`config.mk`:
```
export PLATFORM = asap7
export DESIGN_NAME = fact_unit_flat
export DESIGN_NICKNAME = d
export VERILOG_FILES = /design/src/rtl/fact_unit_pkg.sv /design/src/rtl/fact_unit_if.sv /design/src/rtl/fact_unit_cnt.sv /design/src/rtl/fact_unit.sv /design/src/flat_wrapper.sv
export SDC_FILE = /design/constraint.sdc
export NUM_CORES = 1
export LEC_CHECK = 0
export ABC_AREA = 1
export ABC_CLOCK_PERIOD_IN_PS = 570
export BUFFER_PORTS_ARGS = -buffer_cell BUFx2_ASAP7_75t_R
export CAP_MARGIN = 30
export CORE_ASPECT_RATIO = 0.7
export CORE_UTILIZATION = 50
export CORNER = BC
export DETAILED_ROUTE_END_ITERATION = 10
export PLACE_DENSITY = 0.81
export SYNTH_ARGS = -nofsm -noshare
export SYNTH_HDL_FRONTEND = slang
export SYNTH_SLANG_ARGS = --single-unit
```
`constraint.sdc`:
```
# times in ps, capacitances in fF
create_clock -name clk_ -period 570 [get_ports clk_]
set_input_delay 28.5 -clock clk_ [delete_from_list [all_inputs] [get_ports clk_]]
set_output_delay 28.5 -clock clk_ [all_outputs]
set_load 3 [all_outputs]
```
`src/rtl/fact_unit_pkg.sv`:
```
// Shared definitions for the factorial engine: FSM state encoding and default widths.
package fact_unit_pkg;

  localparam int unsigned SIZE_DEF  = 8;
  localparam int unsigned PSIZE_DEF = 32;

  typedef enum logic [1:0] {
    IDLE = 2'd0,
    LOAD = 2'd1,
    MULT = 2'd2,
    DONE = 2'd3
  } state_t;

endpackage

```
`src/rtl/fact_unit_if.sv`:
```
// Request/result bundle of the factorial engine: start/ready handshake, operand, result flags.
interface fact_unit_if
  import fact_unit_pkg::*;
#(
  parameter int unsigned SIZE  = SIZE_DEF,
  parameter int unsigned PSIZE = PSIZE_DEF
);

  logic             start_;
  logic [SIZE-1:0]  n_;
  logic             ready_;
  logic             done_;
  logic [PSIZE-1:0] result_;
  logic             ovf_;

  modport master (
    output start_, n_,
    input  ready_, done_, result_, ovf_
  );

  modport slave (
    input  start_, n_,
    output ready_, done_, result_, ovf_
  );

endinterface

```
`src/rtl/fact_unit_cnt.sv`:
```
// Loadable up-counter feeding the factorial multiplier; load has priority over enable.
module cnt #(
  parameter int unsigned WIDTH = 8
) (
  input  logic             clk_,
  input  logic             rst_n_,
  input  logic             load_cnt_,
  input  logic             en_,
  input  logic [WIDTH-1:0] d_,
  output logic [WIDTH-1:0] q
);

  always_ff @(posedge clk_) begin
    if (!rst_n_) begin
      q <= '0;
    end else if (load_cnt_) begin
      q <= d_;
    end else if (en_) begin
      q <= q + WIDTH'(1);
    end
  end

endmodule

```
`src/rtl/fact_unit.sv`:
```
// Iterative factorial engine: multiplies a product register by an up-counter until it passes n.
module fact_unit
  import fact_unit_pkg::*;
#(
  parameter int unsigned SIZE  = SIZE_DEF,
  parameter int unsigned PSIZE = PSIZE_DEF
) (
  input  logic      clk_,
  input  logic      rst_n_,
  fact_unit_if.slave bus
);

  localparam int unsigned FW = PSIZE + SIZE + 1;

  state_t           state;
  logic [SIZE-1:0]  n_reg;
  logic [SIZE:0]    q;
  logic [PSIZE-1:0] prod;
  logic             ovf;
  logic             ready_r;
  logic             done_r;
  logic             load_cnt;
  logic             en;
  logic             finished;
  logic [FW-1:0]    full;

  always_comb begin
    finished = (q > {1'b0, n_reg});
    load_cnt = (state == LOAD);
    en       = (state == MULT) && !finished;
    full     = {{(SIZE + 1){1'b0}}, prod} * {{PSIZE{1'b0}}, q};
  end

  // One bit wider than the operand so q can reach n+1 when n is all ones.
  cnt #(
    .WIDTH(SIZE + 1)
  ) u_cnt (
    .clk_     (clk_),
    .rst_n_   (rst_n_),
    .load_cnt_(load_cnt),
    .en_      (en),
    .d_       ((SIZE + 1)'(1)),
    .q        (q)
  );

  // ready/done are registered alongside the state so they reflect it exactly.
  always_ff @(posedge clk_) begin
    if (!rst_n_) begin
      state   <= IDLE;
      n_reg   <= '0;
      prod    <= '0;
      ovf     <= 1'b0;
      ready_r <= 1'b1;
      done_r  <= 1'b0;
    end else begin
      case (state)
        IDLE: begin
          if (bus.start_) begin
            n_reg   <= bus.n_;
            ready_r <= 1'b0;
            state   <= LOAD;
          end
        end
        LOAD: begin
          prod  <= PSIZE'(1);
          ovf   <= 1'b0;
          state <= MULT;
        end
        MULT: begin
          if (finished) begin
            done_r <= 1'b1;
            state  <= DONE;
          end else begin
            prod <= full[PSIZE-1:0];
            ovf  <= ovf | (|full[FW-1:PSIZE]);
          end
        end
        DONE: begin
          done_r  <= 1'b0;
          ready_r <= 1'b1;
          state   <= IDLE;
        end
        default: begin
          done_r  <= 1'b0;
          ready_r <= 1'b1;
          state   <= IDLE;
        end
      endcase
    end
  end

  assign bus.ready_  = ready_r;
  assign bus.done_   = done_r;
  assign bus.result_ = prod;
  assign bus.ovf_    = ovf;

endmodule

```
`src/flat_wrapper.sv`:
```
// flat-port wrapper written by rule: the top's interface ports become plain ports
module fact_unit_flat import fact_unit_pkg::*;
#(
  parameter int unsigned SIZE  = SIZE_DEF,
  parameter int unsigned PSIZE = PSIZE_DEF
)
  (clk_, rst_n_, bus_start_, bus_n_, bus_ready_, bus_done_, bus_result_, bus_ovf_);
  fact_unit_if #(.SIZE(SIZE), .PSIZE(PSIZE)) bus_i ();
  input  logic clk_;
  input  logic rst_n_;
  input wire logic [$bits(bus_i.start_)-1:0] bus_start_;
  input wire logic [$bits(bus_i.n_)-1:0] bus_n_;
  output wire logic [$bits(bus_i.ready_)-1:0] bus_ready_;
  output wire logic [$bits(bus_i.done_)-1:0] bus_done_;
  output wire logic [$bits(bus_i.result_)-1:0] bus_result_;
  output wire logic [$bits(bus_i.ovf_)-1:0] bus_ovf_;
  assign bus_i.start_ = bus_start_;
  assign bus_i.n_ = bus_n_;
  assign bus_ready_ = bus_i.ready_;
  assign bus_done_ = bus_i.done_;
  assign bus_result_ = bus_i.result_;
  assign bus_ovf_ = bus_i.ovf_;
  fact_unit #(.SIZE(SIZE), .PSIZE(PSIZE)) u_core (.clk_(clk_), .rst_n_(rst_n_), .bus(bus_i));
endmodule
```
`asap7_excerpts/config.mk`:
```
# Excerpt of asap7/config.mk
# The design's config.mk overrides what is set with ?=.
export DONT_USE_CELLS          = *x1p*_ASAP7* *xp*_ASAP7*
export DONT_USE_CELLS          += SDF* ICG*
export PLACE_DENSITY ?= 0.60
export MIN_ROUTING_LAYER       ?= M2
export MIN_CLK_ROUTING_LAYER   ?= M4
export MAX_ROUTING_LAYER       ?= M7
```
`asap7_excerpts/tech.lef`:
```
# Excerpt of asap7/lef/asap7_tech_1x_201209.lef
LAYER M1
  TYPE ROUTING ;
  DIRECTION VERTICAL ;
  PITCH 0.036 ;
  WIDTH 0.018 ;
END M1
LAYER M2
  TYPE ROUTING ;
  DIRECTION HORIZONTAL ;
  WIDTH 0.018 ;
  PITCH 0.045 0.036 ;
END M2
LAYER M3
  TYPE ROUTING ;
  DIRECTION VERTICAL ;
  PITCH 0.036 ;
  WIDTH 0.018 ;
END M3
LAYER M4
  TYPE ROUTING ;
  DIRECTION HORIZONTAL ;
  PITCH 0.048 ;
  WIDTH 0.024 ;
END M4
LAYER M5
  TYPE ROUTING ;
  DIRECTION VERTICAL ;
  PITCH 0.048 ;
  WIDTH 0.024 ;
END M5
LAYER M6
  TYPE ROUTING ;
  DIRECTION HORIZONTAL ;
  PITCH 0.064 ;
  WIDTH 0.032 ;
END M6
LAYER M7
  TYPE ROUTING ;
  DIRECTION VERTICAL ;
  PITCH 0.064 ;
  WIDTH 0.032 ;
  TYPE ROUTING ;
  DIRECTION VERTICAL ;
END M7
# Excerpt of asap7/lef/asap7sc7p5t_28_R_1x_220121a.lef
SITE asap7sc7p5t
  CLASS CORE ;
  SIZE 0.054 BY 0.270 ;
END asap7sc7p5t
```
`asap7_excerpts/setRC.tcl`:
```
# Excerpt of asap7/setRC.tcl
# Resistance in kohm and capacitance in fF, per um of wire. Final timing uses extracted values instead.
set_layer_rc -layer M2 -resistance 4.62311E-02 -capacitance 1.84542E-01
set_layer_rc -layer M3 -resistance 3.63251E-02 -capacitance 1.53955E-01
set_layer_rc -layer M4 -resistance 2.03083E-02 -capacitance 1.89434E-01
set_layer_rc -layer M5 -resistance 1.93005E-02 -capacitance 1.71593E-01
set_layer_rc -layer M6 -resistance 1.18619E-02 -capacitance 1.76146E-01
set_layer_rc -layer M7 -resistance 1.25311E-02 -capacitance 1.47030E-01
set_wire_rc -signal -resistance 3.23151E-02 -capacitance 1.73323E-01
set_wire_rc -clock -resistance 5.13971E-02 -capacitance 1.44549E-01
```
`asap7_excerpts/cells.lib`:
```
/* Parts of the Liberty data used for synthesis and timing (excerpt, values as in the source).
   Cells: for some kinds of gate, the type with the most instances after synthesis (run 1). It also
   covers part of the worst setup path after synthesis (run 1). Delay tables are given for some arcs
   of that path, cut to the rows and columns near its slews and loads. Of an arc's conditions, only
   those that set its delay on the path are kept. Further tables are examples, with their first few
   index points only. All files have the units and conditions of the first. Other cells, attributes
   and tables are omitted. */
/* asap7/lib/NLDM/asap7sc7p5t_AO_RVT_FF_nldm_211120.lib.gz */
library (asap7sc7p5t_AO_RVT_FF_nldm_211120) {
  delay_model : table_lookup;
  capacitive_load_unit (1,ff);
  leakage_power_unit : "1pW";
  time_unit : "1ps";
  voltage_unit : "1V";
  input_threshold_pct_fall : 50;
  input_threshold_pct_rise : 50;
  nom_temperature : 0;
  nom_voltage : 0.77;
  output_threshold_pct_fall : 50;
  output_threshold_pct_rise : 50;
  slew_lower_threshold_pct_fall : 10;
  slew_lower_threshold_pct_rise : 10;
  slew_upper_threshold_pct_fall : 90;
  slew_upper_threshold_pct_rise : 90;
  operating_conditions (PVT_0P77V_0C) {
    process : 1;
    temperature : 0;
    voltage : 0.77;
  }
  cell (AO21x1_ASAP7_75t_R) {
    area : 0.08748;
    leakage_power () {
      value : 82.0151;
    }
    pin (Y) {
      direction : output;
      function : "(A1 * A2) + (B)";
    }
    pin (A1) {
      direction : input;
      capacitance : 0.620008;
    }
    pin (A2) {
      direction : input;
      capacitance : 0.634173;
    }
    pin (B) {
      direction : input;
      capacitance : 0.634463;
    }
  }
}
/* asap7/lib/NLDM/asap7sc7p5t_INVBUF_RVT_FF_nldm_220122.lib.gz */
library (asap7sc7p5t_INVBUF_RVT_FF_nldm_211120) {
  cell (INVx1_ASAP7_75t_R) {
    area : 0.04374;
    leakage_power () {
      value : 32.6162;
    }
    pin (Y) {
      direction : output;
      function : "!A";
    }
    pin (A) {
      direction : input;
      capacitance : 0.683716;
    }
  }
}
/* asap7/lib/NLDM/asap7sc7p5t_OA_RVT_FF_nldm_211120.lib.gz */
library (asap7sc7p5t_OA_RVT_FF_nldm_211120) {
  lu_table_template (delay_template_7x7_x1) {
    variable_1 : input_net_transition;
    variable_2 : total_output_net_capacitance;
  }
  cell (OAI21x1_ASAP7_75t_R) {
    area : 0.11664;
    pin (Y) {
      direction : output;
      function : "(!A1 * !A2) + (!B)";
      timing () {
        related_pin : "A2";
        timing_sense : negative_unate;
        timing_type : combinational;
        cell_rise (delay_template_7x7_x1) {
          index_1 ("5, 10, 20");
          index_2 ("0.72, 1.44, 2.88");
          values ( \
            "7.62249, 9.5004, 13.1941", \
            "8.79694, 10.7015, 14.4116", \
            "10.6223, 12.7978, 16.8088" \
          );
        }
      }
    }
    pin (A1) {
      direction : input;
      capacitance : 1.23921;
    }
    pin (A2) {
      direction : input;
      capacitance : 1.07892;
    }
    pin (B) {
      direction : input;
      capacitance : 1.37889;
    }
  }
}
/* asap7/lib/NLDM/asap7sc7p5t_SIMPLE_RVT_FF_nldm_211120.lib.gz */
library (asap7sc7p5t_SIMPLE_RVT_FF_nldm_250407) {
  lu_table_template (delay_template_7x7) {
    variable_1 : input_net_transition;
    variable_2 : total_output_net_capacitance;
  }
  power_lut_template (power_template_7x7) {
    variable_1 : input_transition_time;
    variable_2 : total_output_net_capacitance;
  }
  cell (AND2x2_ASAP7_75t_R) {
    area : 0.08748;
    cell_leakage_power : 91.3895;
    leakage_power () {
      value : 91.3895;
    }
    pin (Y) {
      direction : output;
      function : "(A * B)";
    }
    pin (A) {
      direction : input;
      capacitance : 0.565527;
    }
    pin (B) {
      direction : input;
      capacitance : 0.577011;
    }
  }
  cell (FAx1_ASAP7_75t_R) {
    area : 0.20412;
    cell_leakage_power : 145.43;
    leakage_power () {
      value : 145.43;
    }
    pin (CON) {
      direction : output;
      function : "(!A * !B) + (!A * !CI) + (!B * !CI)";
      internal_power () {
        related_pin : "CI";
        rise_power (power_template_7x7) {
          index_1 ("5, 10, 20");
          index_2 ("0.72, 1.44, 2.88");
          values ( \
            "0.563796, 0.567679, 0.570539", \
            "0.555499, 0.561588, 0.566847", \
            "0.542444, 0.551325, 0.55994" \
          );
        }
      }
    }
    pin (SN) {
      direction : output;
      function : "(A * B * !CI) + (A * !B * CI) + (!A * B * CI) + (!A * !B * !CI)";
      timing () {
        related_pin : "CON";
        timing_sense : negative_unate;
        timing_type : combinational_fall;
        when : "(A * B * !CI)";
        cell_fall (delay_template_7x7) {
          index_1 ("20, 40");
          index_2 ("0.72, 1.44");
          values ( \
            "10.9948, 13.9784", \
            "13.8285, 17.8343" \
          );
        }
      }
    }
    pin (A) {
      direction : input;
      capacitance : 2.04328;
    }
    pin (B) {
      direction : input;
      capacitance : 2.24198;
    }
    pin (CI) {
      direction : input;
      capacitance : 1.65129;
    }
  }
  cell (NAND2x1_ASAP7_75t_R) {
    area : 0.08748;
    pin (Y) {
      direction : output;
      function : "(!A) + (!B)";
      timing () {
        related_pin : "B";
        timing_sense : negative_unate;
        timing_type : combinational;
        cell_fall (delay_template_7x7) {
          index_1 ("5, 10, 20");
          index_2 ("2.88, 5.76, 11.52");
          values ( \
            "9.56679, 15.401, 26.994", \
            "11.0664, 16.9149, 28.5445", \
            "13.8238, 19.9753, 31.6101" \
          );
        }
      }
    }
    pin (A) {
      direction : input;
      capacitance : 1.07898;
    }
    pin (B) {
      direction : input;
      capacitance : 1.08055;
    }
  }
  cell (NOR2x1_ASAP7_75t_R) {
    area : 0.08748;
    cell_leakage_power : 45.8729;
    leakage_power () {
      value : 45.8729;
    }
    pin (Y) {
      direction : output;
      function : "(!A * !B)";
      timing () {
        related_pin : "B";
        timing_sense : negative_unate;
        timing_type : combinational;
        cell_rise (delay_template_7x7) {
          index_1 ("10, 20");
          index_2 ("0.72, 1.44, 2.88, 5.76");
          values ( \
            "7.35075, 9.4301, 13.2457, 20.7021", \
            "9.11875, 11.9025, 16.3684, 23.8618" \
          );
        }
      }
    }
    pin (A) {
      direction : input;
      capacitance : 1.08944;
    }
    pin (B) {
      direction : input;
      capacitance : 1.10419;
    }
  }
}
```
# After elaboration in Yosys (flattened, before gate mapping)
# Index checks and enable logic that the tools add are counted.
# word_totals
regBits	54
input_bits	11
output_inout_bits	35
elab_cells	46
# op_classes
add_sub_neg	1
multipliers	1
n_lt_le_gt_ge	1
eq_ne	6
mux	13
n_bitwise	2
n_reduce_logical	14
# ops
operator	n
32-bit one-hot mux with 2 select lines	1
32-bit by 9-bit multiplier with 41-bit output	1
32-bit two-way mux	1
2-bit AND reduction	5
9-bit by 1-bit adder with 9-bit output, second input constant	1
9-bit by 8-bit greater-than comparator with 1-bit output	1
9-bit OR reduction	1
2-bit one-hot mux with 4 select lines	1
2-bit nonzero test	4
1-bit one-hot mux with 2 select lines	3
1-bit two-way mux	5
2-bit == test, second input constant	2
2-bit two-way mux	2
2-bit inequality test, second input constant	2
2-bit by 1-bit == test with 1-bit output, second input constant	1
2-bit zero test	1
2-bit by 1-bit inequality test with 1-bit output, second input constant	1
2-bit OR reduction	1
1-bit logical AND	1
1-bit zero test	1
1-bit NOT	1
1-bit OR	1

# Logic depth before layout (Yosys ltp)
# Gate-level depths: netlist (run 1).
# logic_depth
depth_word	5
mapped_depth	27
mapped_depth_nobuf	24

# By module
# Synthesis (run 1) repeated with hierarchy kept, for this count alone.
# unflattened
hier_cells	1651
hier_area_um2	171.271
# by_module_without_submodules
mod	instances	cells_each	area_each_um2	seq_area_each_um2
fact_unit	1	1576	162.042	13.122
cnt	1	75	9.229	2.624

# Least setup slack after synthesis (run 1)
# OpenSTA, ideal clock, no wires.
# synth_timing
kind	register to register
from	register u_core.u_cnt.q[8]
to	register u_core.ovf, in the netlist u_core.bus.ovf_
setup_ps	13.8
t_arrival_ps	525.2
required_ps	556.2
setup_slack_ps	31.0
stages_incl_launch_ff	26
n_path_buf	3
synth_period_minus_slack_ps	539.0
cell_sequence	DFFHQNx1 BUFx4f BUFx2 BUFx2 NOR2x1 FAx1 INVx1 FAx1 INVx1 FAx1 INVx1 FAx1 XOR2x2 INVx1 NOR2x1 AND2x2 AO21x1 NAND2x1 AOI21x1 AOI21x1 OAI21x1 XOR2x2 AOI21x1 NAND3x1 OAI21x1 AOI21x1
# synth_between
elab_chain_cells	5
elab_cells_between_ends	8
classes_between	mul: 1; order compare: 1; eq/ne: 1; mux: 2; bitwise: 1; reduce/logical: 2
# synth_lines
element	line	rtl
from (decl)	fact_unit_cnt.sv:10	output logic [WIDTH-1:0] q
from (signal assigned)	fact_unit_cnt.sv:19	q <= q + WIDTH'(1);
32-bit by 9-bit multiplier with 41-bit output	fact_unit.sv:31	full = {{(SIZE + 1){1'b0}}, prod} * {{PSIZE{1'b0}}, q};
9-bit OR reduction	fact_unit.sv:75	ovf <= ovf | (|full[FW-1:PSIZE]);
1-bit OR	fact_unit.sv:75	
1-bit two-way mux	fact_unit.sv:70	if (finished) begin
1-bit one-hot mux with 2 select lines	fact_unit.sv:56	case (state)
to (signal assigned)	fact_unit.sv:75	
to (decl)	fact_unit.sv:19	logic ovf;
# Several ways; a longest one is shown, not always the timed one. The select of a mux whose other input is x is not followed.
# A chain may end at the register's enable or synchronous reset.

# Final worst setup path (run 1)
# layout_timing
from	register u_core.prod[5], in the netlist u_core.bus.result_[5]
to	register u_core.ovf, in the netlist u_core.bus.ovf_
# layout_between
elab_chain_cells	5
# layout_lines
element	line	rtl
from (decl)	fact_unit.sv:18	logic [PSIZE-1:0] prod;
from (signal assigned)	fact_unit.sv:74	prod <= full[PSIZE-1:0];
32-bit by 9-bit multiplier with 41-bit output	fact_unit.sv:31	
9-bit OR reduction	fact_unit.sv:75	
1-bit OR	fact_unit.sv:75	
1-bit two-way mux	fact_unit.sv:70	
1-bit one-hot mux with 2 select lines	fact_unit.sv:56	
# Every way passes these cells. The select of a mux whose other input is x is not followed.

# Cells and area after synthesis (run 1), for the excerpt's cell types
# synth_cells_by_type
lib_cell	n	total_area_um2
INVx1	461	20.164
NOR2x1	328	28.693
FAx1	204	41.640
AO21x1	124	10.848
AND2x2	91	7.961
NAND2x1	56	4.899
OAI21x1	43	5.016
types not in the excerpt (36)	373	53.611
total	1680	172.831

# Worst setup path after synthesis (run 1), arc by arc
# OpenSTA, ideal clock, no wires.
# synth_launch
kind	register to register
launch_clock_arrival_ps	0.0
# synth_path_arcs
lib_cell	pins	edge_in_out	input_slew_ps	output_load_fF	cell_delay_ps
DFFHQNx1	CLK to QN	rise to rise	0.0	1.09	33.9
BUFx4f	A to Y	rise to rise	15.1	6.35	17.9
BUFx2	A to Y	rise to rise	12.8	10.38	27.8
BUFx2	A to Y	rise to rise	33.5	10.53	32.5
NOR2x1	A to Y	rise to fall	34.3	2.24	18.4
FAx1	B to CON	fall to rise	21.1	0.68	19.4
FAx1	CON to SN	rise to fall	26.4	0.68	11.7
INVx1	A to Y	fall to rise	20.8	2.24	14.3
FAx1	B to SN	rise to fall	18.2	0.68	29.3
INVx1	A to Y	fall to rise	20.3	2.24	14.1
FAx1	B to SN	rise to fall	18.1	0.68	29.3
INVx1	A to Y	fall to rise	20.3	2.24	14.1
[... 3 more ...]	-	-	-	-	-
NOR2x1	B to Y	fall to rise	11.6	1.77	10.7
AND2x2	A to Y	rise to rise	14.7	0.63	15.1
AO21x1	A2 to Y	rise to rise	6.2	2.40	17.7
NAND2x1	B to Y	rise to fall	17.6	3.09	13.6
AOI21x1	A2 to Y	fall to rise	18.6	3.50	18.0
AOI21x1	A2 to Y	rise to fall	26.6	2.79	14.0
OAI21x1	A2 to Y	fall to rise	19.5	2.00	14.2
XOR2x2	A to Y	rise to rise	19.0	1.24	26.9
AOI21x1	B to Y	rise to fall	8.5	1.28	7.3
NAND3x1	C to Y	fall to rise	14.2	1.08	15.0
OAI21x1	A2 to Y	rise to fall	17.5	1.09	8.9
AOI21x1	A2 to Y	fall to rise	13.9	0.62	9.2
# synth_capture
t_arrival_ps	525.2
required_ps	556.2
setup_slack_ps	31.0

==> impl.org, run 1 <==
** Run status
- The run finished with clean final reports.

** Setup path
- STA classifies the critical path startpoint as a flop.
- The critical path ends at u_core.bus.ovf_$_SDFFE_PN0P_.
- Kind of capture point of the worst setup path :: flop
- The setup path with the least slack is of type flop to flop.
- CP top delay family :: adder cells
- Data arrival time of the critical path :: between 500 and 600 ps
- Traced cell by cell, the critical path runs through NOR2x1 > FAx1 > INVx1 > FAx1 > INVx1 > FAx1 > INVx1 > FAx1 > XOR2x2 > AND2x2 > AND2x2 > AO21x1 > NAND2x1 > AOI21x1 > AOI21x1 > OAI21x1 > XOR2x2 > AOI21x1 > NAND3x1 > OAI21x1 > AOI21x1.
- Length in cells of the worst reg-to-reg path :: 21
- Terminus of the critical flop-to-flop path :: u_core.bus.ovf_$_SDFFE_PN0P_
- Crit. Startpoint :: u_core.bus.result_[5]$_SDFFE_PN0P_
- CP max FO :: 10
- Worst Path Buf+Inv :: 3
- Setup slack on the worst reg-to-reg path comes out at 21 ps.
- Total number of cells along the worst setup path :: 21
- At the worst endpoint, the required time is 599 ps.
- In this design, the stage delay of the slowest critical-path cell is approximately 76 ps.
- The startpoint identified for the worst register-to-register timing path is u_core.bus.result_[5]$_SDFFE_PN0P_.
- Worst-path cell with the longest stage delay :: DFFHQNx1

** Cells and area
- Register cell area after layout :: roughly 16 sq um
- Most common library cell in the layout ignoring fill and taps :: INVx1
- Layout overhead on the synthesized area :: 2.91%
- Number of nets in the layout :: roughly 1.9k
- Share of the core filled with cells in the final layout :: between 50% and 60%
- Antenna Diode Count :: 0
- The register with the most flip-flops in the layout has 32 of them.
- Area used by multi-input combinational logic :: ~130 sq um
- Share of post-route cells with drive strength above 1 :: between 10% and 20%
- In the layout the commonest cells are INVx1 (461), NOR2x1 (328), FAx1 (204).
- Fin area :: 178 sq um
- The filler cells instantiated in the layout total roughly 1.7k.
- Excluding fillers, the count of instances in the completed layout stands at approximately 1.8k.

** Global route
- Global routing used between 10% and 20% of the available tracks across all layers.
- The first global-routing pass estimated 6050 um of wire.
- M3 track demand over resource :: 20.7%
- In this run the most used layer during global routing was M2.
- Total overflow reported by the global router :: 0
- Entering global routing, the biggest net connects 33 pins.
- Global routing used roughly 3.5% of the available M4 tracks.
- For this run, global-route usage on M2 was measured as 28.8%.
- The number of global-route vias before repair was 12.4k.

** Synth
- In the post-synthesis netlist, the biggest area contributors are FAx1 (24%), NOR2x1 (17%), INVx1 (12%), DFFHQNx1 (9.1%), AO21x1 (6.3%).
- Register area share after synthesis :: ~9.1%
- Share of synthesized registers carrying an async set or reset :: 0%
- Cell type with the highest aggregate area in the netlist :: FAx1
- Post-synth top area share :: between 20% and 30%
- Fraction of the mapped netlist area in simple logic gates :: between 20% and 30%
- Number of nets produced by synthesis :: between 1.5k and 2k
- Summing the areas of all compound-gate instances in the mapped netlist gives 16.9% of the synthesized area.
- For this run, the number of Yosys warnings is 1.
- Summed instance area of the synthesized netlist :: 173 sq um
- The netlist uses 43 different library cells.
- Synthesized instance count :: between 1.5k and 2k
- Xor and xnor area share after synthesis :: about 6.3%
- Adder-cell area share of the yosys netlist :: around 24%
- The most used flip-flop cell after synthesis is DFFHQNx1.
- Flop and latch count out of synthesis :: 54
- After synthesis, the mean cell area works out to ~0.10 sq um.
- After synthesis, the largest family of logic cells by area is simple AND/OR/NAND/NOR gates.

** Floorplanning
- Die Area :: around 430 sq um
- Chip width :: 24.2 um
- I/O pin total :: 46
- Row count :: between 50 and 60
- The floorplan step set the die height to 17.6 um.
- For this configuration, the core starts out at a cell density of around half.
- The region available for standard cell placement spans about 340 sq um.

** Placement
- Total instance count after detailed placement :: 1794
- Post-detailed-placement cell area :: 176 sq um
- The congestion estimate from routability-driven global placement came to a little over 0.6.
- Estimated wirelength of the detail-placed design :: 3110 um
- Buffers added on ports :: 45

** Route
- Once detail routing completed, the nets flagged for antenna violations numbered 0.
- Dividing the detail-routed wire length by the instance count gives 2.03 um.
- Number of remaining DRC errors :: 0
- After detailed routing, the total wire length is ~3700 um.
- Using the TritonRoute via totals, the vias-per-cell ratio works out to 6.90.
- 1st-pass router iterations :: 4
- Routed vias :: 12.5k
- The detailed router finished its first iteration with between 200 and 300 violations.

** STA
- Share of the cycle needed by the critical path after routing :: a little over nine tenths
- The smallest clock period supported by the final layout is computed as 549 ps.
- Sum of negative setup slack :: 0 ps
- Pin slew with the least headroom to its limit :: 128 ps
- Fmax :: around 1800 MHz
- Clock skew on the completed layout was measured at 4.38 ps.
- Setup violations remaining at the end of the flow were counted as 0.
- The hold violation count in the final report is 0.
- Max-slew violations :: 0
- The worst pin sits at a relative slew slack of roughly 60%.
- Setup repair after global routing missed its margin :: false

** Clock tree
- Clock root buffer master :: BUFx8
- Later-pin clock latency in the skew report :: 43 ps
- Clock tree from TritonCTS :: built
- After clock tree synthesis, the clock-pin slew on the worst setup and hold paths is between 15 and 20 ps.
- Clock Sink Count :: between 50 and 60
- Number of buffers inserted by post-CTS setup repair :: 0
- In this run the number of H-tree levels came out at 2.
- Clock Tree Buf Depth :: 2
- Number of buffers added by the clock tree synthesis step :: 5

** Pwr
- Across the VDD grid, the largest voltage drop is roughly 2500 uV.
- Pwr dens :: around 2800 nW/um^2
- Leakage dissipation :: approximately 0.13 uW

** Hold path
- In this run the most critical hold path is launched from bus_n_[0].
- The tightest min-delay check is of the input pin to flop type.

** Flow run
- Number of maximum-capacitance constraint violations :: 0
-- synthesized netlist by cell type (2+ instances only) --
master / n
NAND2x2: 6
INVx1: 461
AOI22x1: 2
AND2x2: 91
AO22x1: 2
XOR2x2: 62
OR4x1: 3
INVx3: 2
BUFx4f: 2
BUFx3: 5
NAND3x2: 2
OAI21x1: 43
BUFx2: 64
FAx1: 204
XOR2x1: 2
NAND3x1: 4
XNOR2x2: 2
AND3x1: 17
NAND2x1: 56
AND2x4: 2
AOI21x1: 72
OR3x1: 3
AO21x1: 124
NOR2x1: 328
NOR3x1: 2
BUFx6f: 8
MAJx2: 3
OA211x2: 7
NOR2x2: 7
DFFHQNx1: 54
XNOR2x1: 2
AO32x1: 6
OA21x2: 22
-- per-layer routing --
metal / up-vias / routed length [um]
M4: 60 / 679
M7: - / 0
M6: 0 / 1
M2: 6925 / 1290
M5: 2 / 37
M1: 4459 / -
M3: 1020 / 1660
-- area by class of cell --
cell class / instances / area share [%]
sequential: 54 / 8.86
tap: 114 / 1.87
multi-input combinational: 1081 / 73.0
clock buffer: 5 / 0.492
timing repair buffer: 85 / 4.07
clock inverter: 3 / 0.197
inverter: 465 / 11.5
-- how the worst min path moves through the flow --
stage                                         end  slack, ps  depth (start not counted)
finish               u_core.n_reg[0]$_SDFFE_PN0P_          5                          2
floorplan            u_core.n_reg[2]$_SDFFE_PN0P_         34                          1
CTS                  u_core.n_reg[0]$_SDFFE_PN0P_          4                          2
global route         u_core.n_reg[0]$_SDFFE_PN0P_          3                          2
detailed placement  u_core.bus.done_$_SDFFE_PN0P_         37                          1
global placement    u_core.bus.done_$_SDFFE_PN0P_         36                          1
-- metrics by stage --
step / power, uW / worst slack (ps) / hold WS, ps
final: 489 / 20.6 / 4.79
after global routing: 504 / 1.41 / 3.00
after CTS: 490 / 20.1 / 3.51
after detailed placement: 385 / 25.4 / 36.7
after global placement: 383 / 37.2 / 36.3
after floorplan: 360 / 31.0 / 34.1
-- repair_timing --
action                     4_1_cts  5_1_grt
hold endpoints to repair         5        0
setup endpoints to repair        0        1
resized for setup                0        1
hold buffers                     5        0
-- where the power goes --
group | internal (uW) | switching (uW) | total (uW)
Combinational | 68.2 | 123 | 191
Clock | 45.2 | 62.8 | 108
Sequential | 166 | 24.7 | 190
-- logic make-up (layout without fill, tap and decap cells) --
family          after synthesis  in the layout
compound gates              282            282
xor+xnor                     68             68
fa+ha+maj                   207            207
buf+inv                     545            558
flops                        54             54
simple gates                524            524
No activity file was read; power rests on OpenSTA's default activity.
==> run 2, diff against run 1 <==
--- a/config.mk
+++ b/config.mk
@@ -16,4 +16,6 @@
 export PLACE_DENSITY = 0.81
 export SYNTH_ARGS = -nofsm -noshare
 export SYNTH_HDL_FRONTEND = slang
+export SYNTH_HIERARCHICAL = 1
+export SYNTH_MINIMUM_KEEP_SIZE = 0
 export SYNTH_SLANG_ARGS = --single-unit
==> run 2 against run 1 <==
  * Clock power is essentially flat
  * Register-to-register slack got worse by 6 ps
  * Combinational power is 30% higher
  * Synthesized cell count fell by 1.7%
  * Critical endpoint is now u_core/bus.ovf_$_SDFFE_PN0P_
==> impl.org, run 2 <==
** Run status
- The flow ran to the end, and the final reports show no timing, DRC or antenna violations.

** Synth
- Dominant cells by area after synthesis :: FAx1 (24%), NOR2x1 (16%), INVx1 (11%), DFFHQNx1 (9.2%), AO21x1 (5.8%)
- Most common cell in the synthesized netlist :: INVx1
- The register area share after synthesis came to 9.19% (+0.083 points).
- Top cells by instance count after synthesis :: INVx1 (429), NOR2x1 (308), FAx1 (204), AO21x1 (113), NAND2x1 (91)
- Commonest register cell after synthesis :: DFFHQNx1
- Post-synth top area share :: 24.3% (+0.22 points)
- The mean instance size in the synthesized netlist is 0.104 sq um (+0.84%).
- Share of synthesized registers carrying an async set or reset :: 0% (unchanged)
- Flop and latch count out of synthesis :: 54 (unchanged)
- The synthesized cell area was 171 sq um (-0.90%).
- The number of instances in the synthesized netlist is 1651 (-1.7%).
- Number of synthesis warnings :: 34 (+33)
- Cell type with the highest aggregate area in the netlist :: FAx1
- Unique masters post-synth :: 43 (unchanged)

** Flow run
- The max-capacitance violation count came to 0 (unchanged).

** STA
- Final critical path time including I/O delays and setup :: 556 ps (+6.22 ps)
- The fmax is 1800 MHz (-1.1%).
- The transition time at the pin with the least slew margin came to 192 ps (+64.6 ps).
- Finish-stage setup viols :: 0 (unchanged)
- Share of the cycle needed by the critical path after routing :: 97.5% (+1.1 points)
- Max-slew violations :: 0 (unchanged)
- The worst hold slack after final layout came to 5.50 ps (+0.715 ps).
- The relative slew slack was 39.9% (-20 points).
- The clock skew after layout came to 3.62 ps (-0.754 ps).
- Number of hold-slack violations in the final timing report :: 0 (unchanged)

** Global route
- GR Util All Layers :: 11.3% (+0.24 points)
- The number of global-route vias before repair is 12.1k (-2.1%).
- The first-pass GRT wire length is 6130 um (+1.2%).
- The overall overflow remaining after global route came to 0 (unchanged).
- Maximum number of pins on one net before global-route repair :: 33 (unchanged)

** Setup path
- Critical path class :: flop to flop
- Most common cell type on the critical path :: INVx1
- Kind of capture point of the worst setup path :: flop
- Worst Path Buf+Inv :: 7 (+4)
- Data arrival time of the critical path :: 585 ps (+7 ps)
- STA classifies the critical path startpoint as a flop.
- In this run the critical register-to-register path is launched from u_core/u_cnt/q[1]$_SDFFE_PN0P_.
- The worst-case register-to-register setup slack came to 14 ps (-6 ps).
- The slowest stage of the critical path is the FAx1 cell.
- Series of cell instances along the critical path :: INVx1 > INVx3 > BUFx6f > NOR2x1 > FAx1 > INVx1 > FAx1 > INVx1 > FAx1 > INVx1 > FAx1 > XOR2x2 > AND2x2 > AND2x2 > AND2x2 > AND3x1 > AOI21x1 > OAI21x1 > INVx1 > OR3x1 > NAND3x1 > OAI21x1 > AOI21x1
- Length in cells of the worst reg-to-reg path :: 23 (+9.5%)
- CP top delay family :: adder cells
- In this run the worst setup path begins at u_core/u_cnt/q[1]$_SDFFE_PN0P_.
- The stage delay of the slowest cell on the critical path was 51 ps (-25 ps).
- The cell count along the critical path came to 23 (+9.5%).
- CP max FO :: 14 (+4)
- Crit path required time :: 600 ps (about the same)

** Route
- Routed vias :: 12.6k (+1.4%)
- Detail-routed via count per cell :: 6.97 (+1.1%)
- The total wirelength of the detailed-routed design came to 3890 um (+5.9%).
- The DRC violation count after routing is 0 (unchanged).
- The average wire length per cell after detail routing is 2.14 um (+5.5%).
- The routed length on M4 was 711 um (+4.7%).
- 1st-pass router iterations :: 4 (unchanged)
- Routed Antenna Nets :: 0 (unchanged)
- The wire length the detailed router placed on M2 was 1270 um (-1.8%).
- The M3 wire length was 1830 um (+11%).
- The count of routing violations after the opening detailed-route iteration came to 251 (-9.1%).

** Cells and area
- The core occupancy in the finished layout came to 52.9% (+0.78 points).
- Number of nets in the layout :: 1913 (+0.31%)
- Relative to the synthesized area, the layout overhead comes to 4.89%.
- The library cell used most frequently in the layout, excluding fill and tap cells, is INVx1.
- The flip-flop count of the largest register after layout came to 32 (unchanged).
- The final standard cell count with taps included and fillers excluded is 1813 (+0.33%).
- Share of post-route cells with drive strength above 1 :: 21.1% (+3.1 points)
- Area used by multi-input combinational logic :: 130 sq um (-0.11%)
- Fill cell total of the finished layout :: 1747 (+3.7%)
- Leaving out fill and tap cells, the most frequent cells in the layout are INVx1 (426), NOR2x1 (308), FAx1 (204).
- Register cell area after layout :: 15.8 sq um (unchanged)
- Antenna Diode Count :: 0 (unchanged)
- The post-route standard cell area excluding fillers came to 180 sq um (+1.0%).

** Hold path
- The worst hold path belongs to the class input pin to flop.
- The worst hold path begins at bus_n_[0].
- The cell depth of the worst min-delay path is 2 (unchanged).

** Clock tree
- Clock root buffer master :: BUFx8
- Clock Tree Buf Depth :: 2 (unchanged)
- Clock Sink Count :: 54 (unchanged)
- TritonCTS built the clock tree.
- The clock-pin slew of the registers on the worst-case setup and hold paths came to 19 ps (about the same).
- Later-pin clock latency in the skew report :: 42 ps (-2 ps)
- The number of H-tree branching levels was 2 (unchanged).
- The number of CTS-inserted buffers is 5 (unchanged).

** Placement
- Buffers added on ports :: 45 (unchanged)
- Total instance count after detailed placement :: 1780 (-0.78%)
- The placement-stage cell area was 176 sq um (-0.24%).
- The half-perimeter wire length of the detailed placement result was 3140 um (+1.2%).
- The global placer's final weighted congestion was 0.620 (+1.7%).

** Floorplanning
- Starting utilization of the core area :: 50.4% (-0.21 points)
- Placeable core region :: 340 sq um (-0.49%)
- The die height came to 17.5 um (-0.40%).
- The I/O pin count came to 46 (unchanged).
- The horizontal die dimension was 24.1 um (-0.41%).
- Die Area :: 422 sq um (-0.81%)
- Row count :: 57 (unchanged)

** Pwr
- Worst vdd rail ir drop :: 1770 uV (-30%)
- Pwr dens :: 2960 nW/um^2 (+7.7%)
- The static power due to leakage is 0.129 uW (+0.99%).
- Total power :: 532 uW (+8.7%)
-- run 2: changes by cell type after synthesis, moves of 5 or more --
cell	change
NOR2x1	-20
INVx2	+9
AND3x1	-7
OA21x2	+20
AOI21x1	-19
AND2x2	-8
OAI21x1	-6
AO21x1	-11
OA211x2	+5
INVx1	-32
NAND2x1	+35
-- run 2: per-layer routing --
layer,global-route usage [%],part of all wire [%]
M7,0,0
M3,22.1,47
M5,1.26,1.6
M2,27.0,33
M4,4.67,18
M6,0,0.077
-- run 2: final timing paths --
path	endpoint
worst max-delay path	u_core/bus.ovf_$_SDFFE_PN0P_
worst min-delay path	u_core/n_reg[0]$_SDFFE_PN0P_
worst max register to register	u_core/bus.ovf_$_SDFFE_PN0P_
worst min register to register	u_core/bus.done_$_SDFFE_PN0P_
-- run 2: layout make-up --
cell class                 count  area share [%]
timing repair inverter         3           0.130
multi-input combinational   1077            72.2
inverter                     445            11.1
sequential                    54            8.77
timing repair buffer         103            4.77
tap                          114            1.85
clock buffer                   5           0.487
tie                            9           0.219
clock inverter                 3           0.414
-- run 2: where the power goes --
| group | internal (uW) | switching (uW) | total [uW] | leakage [uW] |
|---|---|---|---|---|
| sequential | 159 | 15.8 | 175 | 0.00885 |
| clock | 45.0 | 62.9 | 108 | 0.00103 |
| combinational | 86.5 | 163 | 249 | 0.119 |
-- run 2: stage by stage --
step	TNS (ps)	worst slack (ps)
2_1_floorplan	0	0.491
3_3_place_gp	0	26.7
3_5_place_dp	0	14.7
4_1_cts	0	9.73
5_1_grt	-0.669	-0.669
6_report	0	14.3
-- run 2: cells by family after synthesis --
family,count (synthesis),synth area share (%)
simple gates,525,27.8
buf+inv,518,15.0
compound gates,277,17.0
fa+ha+maj,207,24.5
xor+xnor,68,6.41
flops,54,9.19
other cells,2,0.0511
-- run 2: worst reg2reg max path: cells and delay by family, from the launching register on --
| kind | cells | stage delay (ps) |
|---|---|---|
| adder cells (fa/ha/maj) | 4 | 158 |
| AND/OR/NAND/NOR | 7 | 136 |
| buffers and inverters | 7 | 115 |
| AO/OA/AOI/OAI | 4 | 49 |
| flip-flops | 1 | 47 |
| XOR/XNOR | 1 | 39 |
-- run 2: what timing repair did --
action | CTS | global route
hold buffers | 4 | 3
endpoints found under the hold margin | 4 | 3
endpoints found under the setup margin | 0 | 3
setup buffers | 0 | 15
gates resized for setup | 0 | 11
